File: src/rtl/muldiv_hilo.sv
// Iterative multiply/divide unit owning the HI/LO register pair (shift-add multiply, restoring divide).
// Optional define MULDIV_DIV0_FLAG_EN adds a div0 output and a short-cut divide-by-zero path.
module muldiv_hilo #(
  parameter int WIDTH = 32
) (
  input  logic             clk,
  input  logic             rst_n,
  input  logic             start,
  input  logic             op,
  input  logic             sign,
  input  logic [WIDTH-1:0] A,
  input  logic [WIDTH-1:0] B,
  input  logic             mthi,
  input  logic             mtlo,
  input  logic [WIDTH-1:0] wr_data,
  output logic             busy,
  output logic             done,
  output logic [WIDTH-1:0] outHI,
  output logic [WIDTH-1:0] outLO
`ifdef MULDIV_DIV0_FLAG_EN
  ,
  output logic             div0
`endif
);

  localparam int CW = (WIDTH > 1) ? $clog2(WIDTH) : 1;

  typedef enum logic [1:0] {
    IDLE = 2'd0,
    RUN  = 2'd1,
    FIX  = 2'd2
  } state_t;

  state_t             r_state;
  logic [CW-1:0]      r_count;
  logic               r_op;
  logic               r_negQ;
  logic               r_negR;
  logic               r_div0;
  logic [WIDTH-1:0]   r_aRaw;
  logic [WIDTH-1:0]   r_opnd;
  logic [2*WIDTH-1:0] r_acc;
  logic               r_busy;
  logic               r_done;
  logic [WIDTH-1:0]   r_hi;
  logic [WIDTH-1:0]   r_lo;
`ifdef MULDIV_DIV0_FLAG_EN
  logic               r_div0Out;
`endif

  logic               w_aNeg;
  logic               w_bNeg;
  logic [WIDTH-1:0]   w_aMag;
  logic [WIDTH-1:0]   w_bMag;
  logic               w_bZero;
  logic [WIDTH:0]     w_mulAdd;
  logic [2*WIDTH-1:0] w_mulNext;
  logic [WIDTH:0]     w_divCand;
  logic [WIDTH:0]     w_divTrial;
  logic               w_divOk;
  logic [2*WIDTH-1:0] w_divNext;
  logic [2*WIDTH-1:0] w_prod;
  logic [WIDTH-1:0]   w_quot;
  logic [WIDTH-1:0]   w_rem;

  assign w_aNeg  = sign & A[WIDTH-1];
  assign w_bNeg  = sign & B[WIDTH-1];
  assign w_aMag  = w_aNeg ? (~A + 1'b1) : A;
  assign w_bMag  = w_bNeg ? (~B + 1'b1) : B;
  assign w_bZero = (B == '0);

  // Multiply: upper half accumulates the multiplicand when the multiplier LSB is set, then all shifts right.
  assign w_mulAdd  = {1'b0, r_acc[2*WIDTH-1:WIDTH]} + (r_acc[0] ? {1'b0, r_opnd} : '0);
  assign w_mulNext = {w_mulAdd, r_acc[WIDTH-1:1]};

  // Divide: remainder in the upper half, quotient bits shift in from the bottom.
  assign w_divCand  = {r_acc[2*WIDTH-1:WIDTH], r_acc[WIDTH-1]};
  assign w_divTrial = w_divCand - {1'b0, r_opnd};
  assign w_divOk    = ~w_divTrial[WIDTH];
  assign w_divNext  = {(w_divOk ? w_divTrial[WIDTH-1:0] : w_divCand[WIDTH-1:0]),
                       r_acc[WIDTH-2:0], w_divOk};

  assign w_prod = r_negQ ? (~r_acc + 1'b1) : r_acc;
  assign w_quot = r_negQ ? (~r_acc[WIDTH-1:0] + 1'b1) : r_acc[WIDTH-1:0];
  assign w_rem  = r_negR ? (~r_acc[2*WIDTH-1:WIDTH] + 1'b1) : r_acc[2*WIDTH-1:WIDTH];

  always_ff @(posedge clk or negedge rst_n) begin
    if (!rst_n) begin
      r_state <= IDLE;
      r_count <= '0;
      r_op    <= 1'b0;
      r_negQ  <= 1'b0;
      r_negR  <= 1'b0;
      r_div0  <= 1'b0;
      r_aRaw  <= '0;
      r_opnd  <= '0;
      r_acc   <= '0;
      r_busy  <= 1'b0;
      r_done  <= 1'b0;
      r_hi    <= '0;
      r_lo    <= '0;
`ifdef MULDIV_DIV0_FLAG_EN
      r_div0Out <= 1'b0;
`endif
    end else begin
      r_done <= 1'b0;
`ifdef MULDIV_DIV0_FLAG_EN
      r_div0Out <= 1'b0;
`endif
      case (r_state)
        IDLE: begin
          if (mthi) r_hi <= wr_data;
          if (mtlo) r_lo <= wr_data;
          if (start) begin
            r_op    <= op;
            r_negQ  <= w_aNeg ^ w_bNeg;
            r_negR  <= w_aNeg;
            r_div0  <= op & w_bZero;
            r_aRaw  <= A;
            r_opnd  <= op ? w_bMag : w_aMag;
            r_acc   <= {{WIDTH{1'b0}}, (op ? w_aMag : w_bMag)};
            r_count <= '0;
            r_busy  <= 1'b1;
`ifdef MULDIV_DIV0_FLAG_EN
            r_state <= (op && w_bZero) ? FIX : RUN;
`else
            r_state <= RUN;
`endif
          end
        end
        RUN: begin
          r_acc   <= r_op ? w_divNext : w_mulNext;
          r_count <= r_count + 1'b1;
          if (r_count == CW'(WIDTH - 1)) r_state <= FIX;
        end
        FIX: begin
          // Divide by zero reports all-ones quotient and the untouched dividend, whatever the sign mode.
          if (!r_op) begin
            r_hi <= w_prod[2*WIDTH-1:WIDTH];
            r_lo <= w_prod[WIDTH-1:0];
          end else if (r_div0) begin
            r_hi <= r_aRaw;
            r_lo <= '1;
          end else begin
            r_hi <= w_rem;
            r_lo <= w_quot;
          end
          r_busy  <= 1'b0;
          r_done  <= 1'b1;
          r_state <= IDLE;
`ifdef MULDIV_DIV0_FLAG_EN
          r_div0Out <= r_op & r_div0;
`endif
        end
        default: r_state <= IDLE;
      endcase
    end
  end

  assign busy  = r_busy;
  assign done  = r_done;
  assign outHI = r_hi;
  assign outLO = r_lo;
`ifdef MULDIV_DIV0_FLAG_EN
  assign div0  = r_div0Out;
`endif

endmodule
File: config.mk
export PLATFORM = ihp-sg13g2
export DESIGN_NAME = muldiv_hilo
export DESIGN_NICKNAME = d
export VERILOG_FILES = /design/src/rtl/muldiv_hilo.sv
export SDC_FILE = /design/constraint.sdc
export NUM_CORES = 1
export LEC_CHECK = 0
export BUFFER_PORTS_ARGS = -buffer_cell sg13g2_buf_2
export CAP_MARGIN = 20
export CORE_MARGIN = 25
export CORE_UTILIZATION = 60
export CTS_CLUSTER_SIZE = 6
export DETAILED_ROUTE_END_ITERATION = 6
export PLACE_DENSITY = 0.81
export SETUP_SLACK_MARGIN = 0.15
export SYNTH_ARGS = -nofsm -noshare
export SYNTH_HDL_FRONTEND = slang
export SYNTH_SLANG_ARGS = --single-unit
File: constraint.sdc
create_clock -name clk -period 6.2 [get_ports clk]
set_clock_uncertainty 0.05 [all_clocks]
set_input_delay 1.24 -clock clk [delete_from_list [all_inputs] [get_ports clk]]
set_output_delay 1.24 -clock clk [all_outputs]
set_load 0.05 [all_outputs]
==> flow_summary.toml, run 1 <==
[sta]
rsz0062_at_grt = "false"
setup_violations = 0
tns_ns = 0
final-max-slew-violation-count = 0
maxSlewHeadroom = 0.7676
period_needed_ns = 4.131
period_share = 0.6663
worst_slew_pin_slew_ns = 0.5828
hold_viol = 0
max_freq_mhz = 242.1
drv_fanout = 0

[logic_synthesis]
synth_top_cell_by_area = "dfrbpq_1"
synth_area_leaders = "dfrbpq_1, o21ai_1, mux2_1, nand2_1, a21oi_1"
syn-instance-count = 2586
yosysSeqAreaShare = 0.2971
synth_seq_cells = 205
yosys.area.top_type_share = 0.2971
syn-cell-area_sq_um = 33810
syn-num-nets = 2689
ys_types = 40
yosysWarningCount = 1
avgSynthCellArea_sq_um = 13.07

[route]
vias = 20014
drt_first_pass_iters = 5
drtIter0Drc = 1984
wl_um = 91320
ant_nets = 0
wire_per_inst_um = 33.42
drc_errors = 0
viasPerCell = 7.326

[floorplan]
die_area_sq_um = 82580
taps = 0
num_rows = 62
num_io_pins = 169
die_x_um = 287.4
core_area_sq_um = 55460
start_util = 0.6096
die_h_um = 287.4

[cells_and_area]
n_antenna_cell = 0
final_nets = 2830
final_cell_area_sq_um = 36150
area_growth_pct = 6.923
drive_gt1_frac = 0.08748

[pwr]
power.leakage_nw = 1428
vdd.ir_drop.worst_v = 0.006169
powerDensity_nw_per_um2 = 266.5

[grt]
antenna_found_initial = 0
grt_pass1_wl_um = 134900
grt_usage = 0.1401
grt_pass1_vias = 18724
grt_start_max_net_pins = 9
overflow = 0

[cts]
cts_buffers = 44
clk_path_buf_depth = 3
cts_sinks = 205
htreeDepth = 3
cts_resized = 0
clock_latency_ns = 0.31
root_buffer = "buf_8"
cts_setup_buffers = 0
ctsHoldBuffers = 0
cts_tree = "built"
path_clk_slew_ns = 0.03

[critical_path]
critPathKind = "register to register"
rrSetupSlack_ns = 2.07
startpoint_type = "register"
required_ns = 6.33
cp_data_arrival_time_ns = 4.26
cp_max_fo = 7
cp-end-kind = "register"

[outcome]
status = "finished clean"

[placed_design]
dpl.hpwl_um = 73800
gp_congestion = 0.5916
dpl-instance-area_sq_um = 34110
port_buffers = 168

[job]
drv_cap = 0

[hold_path]
hp-class = "register to register"
==> routing by layer <==
layer   wire, um  vias up  global-route usage  share of wire
Metal1         -     9260                   -              -
Metal2     40210     9215              0.3314           0.44
Metal3     40360     1488              0.2239           0.44
Metal4     10280       51             0.01756           0.11
Metal5       464        -                   0         0.0051
==> final cells by class <==
cell class | instances | area, sq um
multi-input combinational | 1948 | 20060
fill | 2817 | 19310
sequential | 205 | 10040
timing repair buffer | 452 | 3585
clock buffer | 49 | 2027
inverter | 76 | 419.1
clock inverter | 2 | 16.33
==> registers in the layout, indices dropped and copies added (netlist names) <==
signal   count
r_negQ       1
done         1
r_state      2
r_op         1
r_count      5
outLO       32
r_aRaw      32
r_negR       1
r_acc       64
r_div0       1
r_opnd      32
busy         1
outHI       32
==> synth_stat cells, drive strengths merged <==
| cell | count |
|---|---|
| inv | 76 |
| nand3 | 84 |
| or3 | 19 |
| a21o | 30 |
| and2 | 87 |
| or2 | 35 |
| or4 | 30 |
| a22oi | 87 |
| nand2b | 83 |
| nor3 | 50 |
| a21oi | 203 |
| xnor2 | 115 |
| nand3b | 17 |
| nor4 | 21 |
| nor2b | 37 |
| nand4 | 42 |
| and4 | 7 |
| a221oi | 50 |
| o21ai | 308 |
| dlygate4sd1 | 1 |
| xor2 | 68 |
| nor2 | 176 |
| mux2 | 118 |
| nand2 | 271 |
| dfrbpq | 205 |
| buf | 356 |
| and3 | 10 |
==> layout by cell type, fill, tap and decap left out, drive strengths merged, types with 35 or more instances in the layout <==
master,instances
nand3,84
xnor2,115
nand2,271
nor3,50
nor2b,37
or2,35
a221oi,50
nand4,42
inv,78
o21ai,308
nand2b,83
a21oi,203
a22oi,87
buf,501
and2,87
nor2,176
mux2,118
dfrbpq,205
xor2,68
==> critical path, stage by stage (launching register included) <==
cell	delay (ns)
dfrbpq_1	0.23
buf_1	0.19
nor2b_1	0.17
nand3b_1	0.12
nor2_1	0.04
a221oi_1	0.31
or3_1	0.23
a21o_2	0.14
nand4_1	0.25
a221oi_1	0.38
or3_2	0.21
a22oi_1	0.15
o21ai_1	0.19
a21oi_2	0.12
xnor2_1	0.29
buf_1	0.22
buf_1	0.14
buf_1	0.14
buf_1	0.18
or4_1	0.14
nand4_1	0.09
==> cell families after synthesis <==
| group | share of synthesized area |
|---|---|
| xor+xnor | 0.07858 |
| buf+inv | 0.1097 |
| simple gates | 0.2530 |
| mux | 0.06333 |
| flops | 0.2971 |
| compound gates | 0.1984 |
==> path summary, 6_finish.rpt <==
| check | from | end | cells after the start |
|---|---|---|---|
| worst max-delay path | r_acc[36] | r_acc[36] | 20 |
| worst min-delay path | r_count[4] | r_count[4] | 1 |
| worst max register to register | r_acc[36] | r_acc[36] | 20 |
| worst min register to register | r_count[4] | r_count[4] | 1 |
| max in group asynchronous | rst_n | outLO[12] | 7 |
| min in group asynchronous | rst_n | r_opnd[14] | 1 |
==> report_power, final <==
| part | switching, W | total, W | internal, W |
|---|---|---|---|
| Sequential | 0.000447 | 0.00315 | 0.00270 |
| Combinational | 0.00312 | 0.00497 | 0.00185 |
| Clock | 0.000482 | 0.00152 | 0.00104 |
| Total | 0.00404 | 0.00964 | 0.00559 |
==> metrics by stage <==
step,total power (W),util,worst slack (ns),hold slack [ns],instances
finish,0.009635,0.6518,2.069,0.2361,2732
global route,0.01012,0.6518,1.754,0.2642,2732
global placement,0.007785,0.6150,2.410,0.2205,2681
CTS,0.009496,0.6518,2.215,0.2406,2732
floorplan,0.006922,-,2.566,0.2088,2586
detailed placement,0.007950,0.6150,2.254,0.2336,2681
Power figures use the tool's default switching activity.
==> run 2, diff against run 1 <==
- clock period: 6.2 -> 4.2 ns (I/O delays scaled with it)
==> flow_summary.toml, run 2 (synthesis results as in run 1) <==
[job]
drv_cap = 0

[cells_and_area]
largest_reg_flops = 64
area_growth_pct = 7.031
regArea_sq_um = 10040
stdcell_count = 2732
drive_gt1_frac = 0.08895
n_antenna_cell = 0
final_cell_mix = "o21ai_1, buf_1, nand2_1, dfrbpq_1, a21oi_1"
fillers = 2805
final_nets = 2830
layout_commonest_cell = "o21ai_1"
largest-register = "r_acc"
multi_input_area_sq_um = 20060

[pwr]
vdd.ir_drop.worst_v = 0.009519
power.leakage_nw = 1429
powerDensity_nw_per_um2 = 394.2

[cts]
htreeDepth = 3
cts_sinks = 205
clock_latency_ns = 0.31
clk_path_buf_depth = 3
cts_tree = "built"
cts_buffers = 44
path_clk_slew_ns = 0.03
ctsHoldBuffers = 0
root_buffer = "buf_8"

[route]
viasPerCell = 7.324
ant_nets = 0
vias = 20009
drc_errors = 0
drt_first_pass_iters = 5
wire_per_inst_um = 33.14
drtIter0Drc = 1830
wl_um = 90540

[placed_design]
dpl.hpwl_um = 72930
gp_congestion = 0.5940
port_buffers = 168
placed_cells_incl_taps = 2680

[grt]
grt-busiest-layer = "Metal2"
grt_pass1_wl_um = 133600
grt_util_metal2 = 0.3281
grt_usage = 0.1386
use_metal3 = 0.2206
grt_start_max_net_pins = 9
grt_pass1_vias = 18357
overflow = 0
antenna_found_initial = 0
use_metal4 = 0.01814

[floorplan]
die_area_sq_um = 82580
num_io_pins = 169
core_area_sq_um = 55460
die_x_um = 287.4
start_util = 0.6096
die_h_um = 287.4
taps = 0
num_rows = 62

[sta]
drv_fanout = 0
max_freq_mhz = 277.9
setup_violations = 0
hold-worst-slack_ns = 0.2416
maxSlewHeadroom = 0.7658
period_needed_ns = 3.598
hold_viol = 0
rsz0062_at_grt = "false"
tns_ns = 0
worst_slew_pin_slew_ns = 0.5872
period_share = 0.8567
final-max-slew-violation-count = 0

[critical_path]
cp-end-kind = "register"
critPathKind = "register to register"
cp_max_fo = 8
required_ns = 4.33
cp_data_arrival_time_ns = 3.73
startpoint_type = "register"

[hold_path]
hp-class = "register to register"

[outcome]
status = "finished clean"
run 2: stage by stage:
step	util	setup WS (ns)	total power, W	area (sq um)
2_1_floorplan	-	0.9658	0.01022	33810
3_3_place_gp	0.6152	0.7089	0.01149	34120
3_5_place_dp	0.6152	0.4972	0.01173	34120
4_1_cts	0.6520	0.4935	0.01403	36160
5_1_grt	0.6525	0.2978	0.01498	36180
6_report	0.6525	0.6017	0.01426	36180
run 2: final cells by class:
class / count / area share
sequential: 205 / 0.2775
clock inverter: 2 / 0.0004513
timing repair buffer: 452 / 0.1001
multi-input combinational: 1948 / 0.5543
clock buffer: 49 / 0.05601
inverter: 76 / 0.01158
run 2: worst paths after layout:
path	startpoint	end	slack, ns	cells past startpoint
max in group asynchronous	rst_n	outHI[8]	2.28	6
setup / recovery	r_acc[36]	r_acc[33]	0.60	19
min in group asynchronous	rst_n	r_opnd[3]	0.76	1
hold / removal	r_count[4]	r_count[4]	0.24	1
hold reg to reg	r_count[4]	r_count[4]	0.24	1
setup reg to reg	r_acc[36]	r_acc[33]	0.60	19
run 2: layer usage:
layer | vias to the layer above | wire length, um | share of wire
Metal4 | 56 | 9919 | 0.11
Metal5 | - | 487 | 0.0054
Metal2 | 9272 | 39960 | 0.44
Metal3 | 1414 | 40180 | 0.44
Metal1 | 9267 | - | -
run 2: what timing repair did:
action / CTS / global route
endpoints found under the hold margin: 0 / 0
endpoints found under the setup margin: 0 / 11
setup buffers: 0 / 1
gates resized for setup: 0 / 0
run 2: where the power goes:
group | internal [W] | switching (W)
registers | 0.00398 | 0.000645
logic | 0.00278 | 0.00459
clock network | 0.00154 | 0.000719
run 2: worst max-delay path: stages (launching register included):
cell,delay (ns)
dfrbpq_1,0.23
buf_1,0.19
nor2b_1,0.17
nand3b_1,0.11
nor2_1,0.04
a221oi_1,0.31
or3_1,0.24
a21o_2,0.14
nand4_1,0.21
a221oi_1,0.35
or3_2,0.20
a22oi_1,0.16
o21ai_1,0.20
a21oi_2,0.13
xnor2_1,0.15
buf_8,0.12
buf_2,0.11
buf_8,0.10
or4_1,0.20
nand4_1,0.05
==> run 3, diff against run 2 <==
- GPL_TIMING_DRIVEN: not set -> 1
- REMOVE_ABC_BUFFERS: not set -> 1
==> flow_summary.toml, run 3 (synthesis results as in run 1) <==
[cells_and_area]
n_antenna_cell = 0
drive_gt1_frac = 0.08815
final_nets = 2832
layout_commonest_cell = "o21ai_1"
fillers = 2824
area_growth_pct = 7.036
largest_reg_flops = 64
largest-register = "r_acc"
regArea_sq_um = 10040
stdcell_count = 2734
multi_input_area_sq_um = 20060
final_cell_mix = "o21ai_1, buf_1, nand2_1, dfrbpq_1, a21oi_1"
final_cell_area_sq_um = 36190

[critical_path]
startpoint_type = "register"
required_ns = 4.32
critPathKind = "register to register"
cp-end-kind = "register"
cp_data_arrival_time_ns = 3.86
cp_max_fo = 8
reg2reg_depth = 19

[placed_design]
gp_congestion = 0.6038
dpl.hpwl_um = 69730
placed_cells_incl_taps = 2683
port_buffers = 168
dpl-instance-area_sq_um = 34140

[cts]
htreeDepth = 3
cts_resized = 0
clock_latency_ns = 0.31
cts_tree = "built"
path_clk_slew_ns = 0.02
cts_sinks = 205
ctsHoldBuffers = 0
cts_setup_buffers = 0
clk_path_buf_depth = 3
root_buffer = "buf_8"
cts_buffers = 44

[floorplan]
core_area_sq_um = 55460
taps = 0
num_io_pins = 169
die_x_um = 287.4
die_h_um = 287.4
num_rows = 62
die_area_sq_um = 82580
start_util = 0.6096

[grt]
grt_usage = 0.1325
grt_start_max_net_pins = 9
antenna_found_initial = 0
grt_pass1_wl_um = 129500
overflow = 0
grt_pass1_vias = 18315

[hold_path]
hp-class = "register to register"
worstHoldPathCells = 2

[pwr]
vdd.ir_drop.worst_v = 0.01415
power.leakage_nw = 1427
powerDensity_nw_per_um2 = 389.4
total_power_w = 0.01409

[sta]
hold_viol = 0
period_share = 0.8917
worst_slew_pin_slew_ns = 0.6311
rsz0062_at_grt = "false"
maxSlewHeadroom = 0.7483
drv_fanout = 0
setup_violations = 0
max_freq_mhz = 267.0
tns_ns = 0
period_needed_ns = 3.745
final-max-slew-violation-count = 0

[route]
viasPerCell = 7.186
drtIter0Drc = 1818
wl_um = 86410
ant_nets = 0
vias = 19647
drc_errors = 0
drt_first_pass_iters = 5
wire_per_inst_um = 31.60

[outcome]
status = "finished clean"

[job]
drv_cap = 0
==> run 3: power by group <==
| group | switching, W | internal [W] |
|---|---|---|
| registers | 0.000624 | 0.00398 |
| logic | 0.00446 | 0.00277 |
| clock network | 0.000715 | 0.00154 |
==> run 3: per-layer routing <==
layer	part of all wire	GRT usage	routed length, um	vias to the layer above
Metal1	-	-	-	9257
Metal2	0.46	0.3240	39510	9149
Metal3	0.44	0.2075	38080	1222
Metal4	0.10	0.01147	8657	19
Metal5	0.0019	0	165	-
==> run 3: critical path: stages, from the launching register on <==
cell and delay [ns]:
dfrbpq_1 0.22, buf_1 0.17, nor2b_1 0.17, nand3b_1 0.11, nor2_1 0.04, a221oi_1 0.31, or3_1 0.24, a21o_2 0.14
nand4_1 0.11, buf_1 0.13, a221oi_1 0.30, or3_2 0.20, a22oi_1 0.14, o21ai_1 0.19, a21oi_2 0.13, xnor2_1 0.36
buf_8 0.19, buf_1 0.16, or4_1 0.14, nand4_1 0.10
==> run 3: path summary, 6_finish.rpt <==
check	endpoint	slack, ns	start
setup / recovery	r_acc[38]	0.46	r_acc[36]
hold / removal	r_aRaw[26]	0.24	r_aRaw[26]
setup reg to reg	r_acc[38]	0.46	r_acc[36]
hold reg to reg	r_aRaw[26]	0.24	r_aRaw[26]
max in group asynchronous	r_opnd[1]	2.22	rst_n
min in group asynchronous	outLO[12]	0.78	rst_n
==> run 3: layout make-up <==
type	count	area share
Clock inverter	2	0.0004513
Inverter	76	0.01158
Clock buffer	49	0.05601
Timing Repair Buffer	454	0.1001
Sequential cell	205	0.2775
Multi-Input combinational cell	1948	0.5543
==> run 3: through the flow <==
step	hold WS (ns)	setup slack, ns	util
2_1_floorplan	0.2088	-0.9552	-
3_3_place_gp	0.2223	0.7388	0.6157
3_5_place_dp	0.2295	0.5115	0.6157
4_1_cts	0.2355	0.5018	0.6525
5_1_grt	0.2606	0.1971	0.6525
6_report	0.2409	0.4551	0.6525
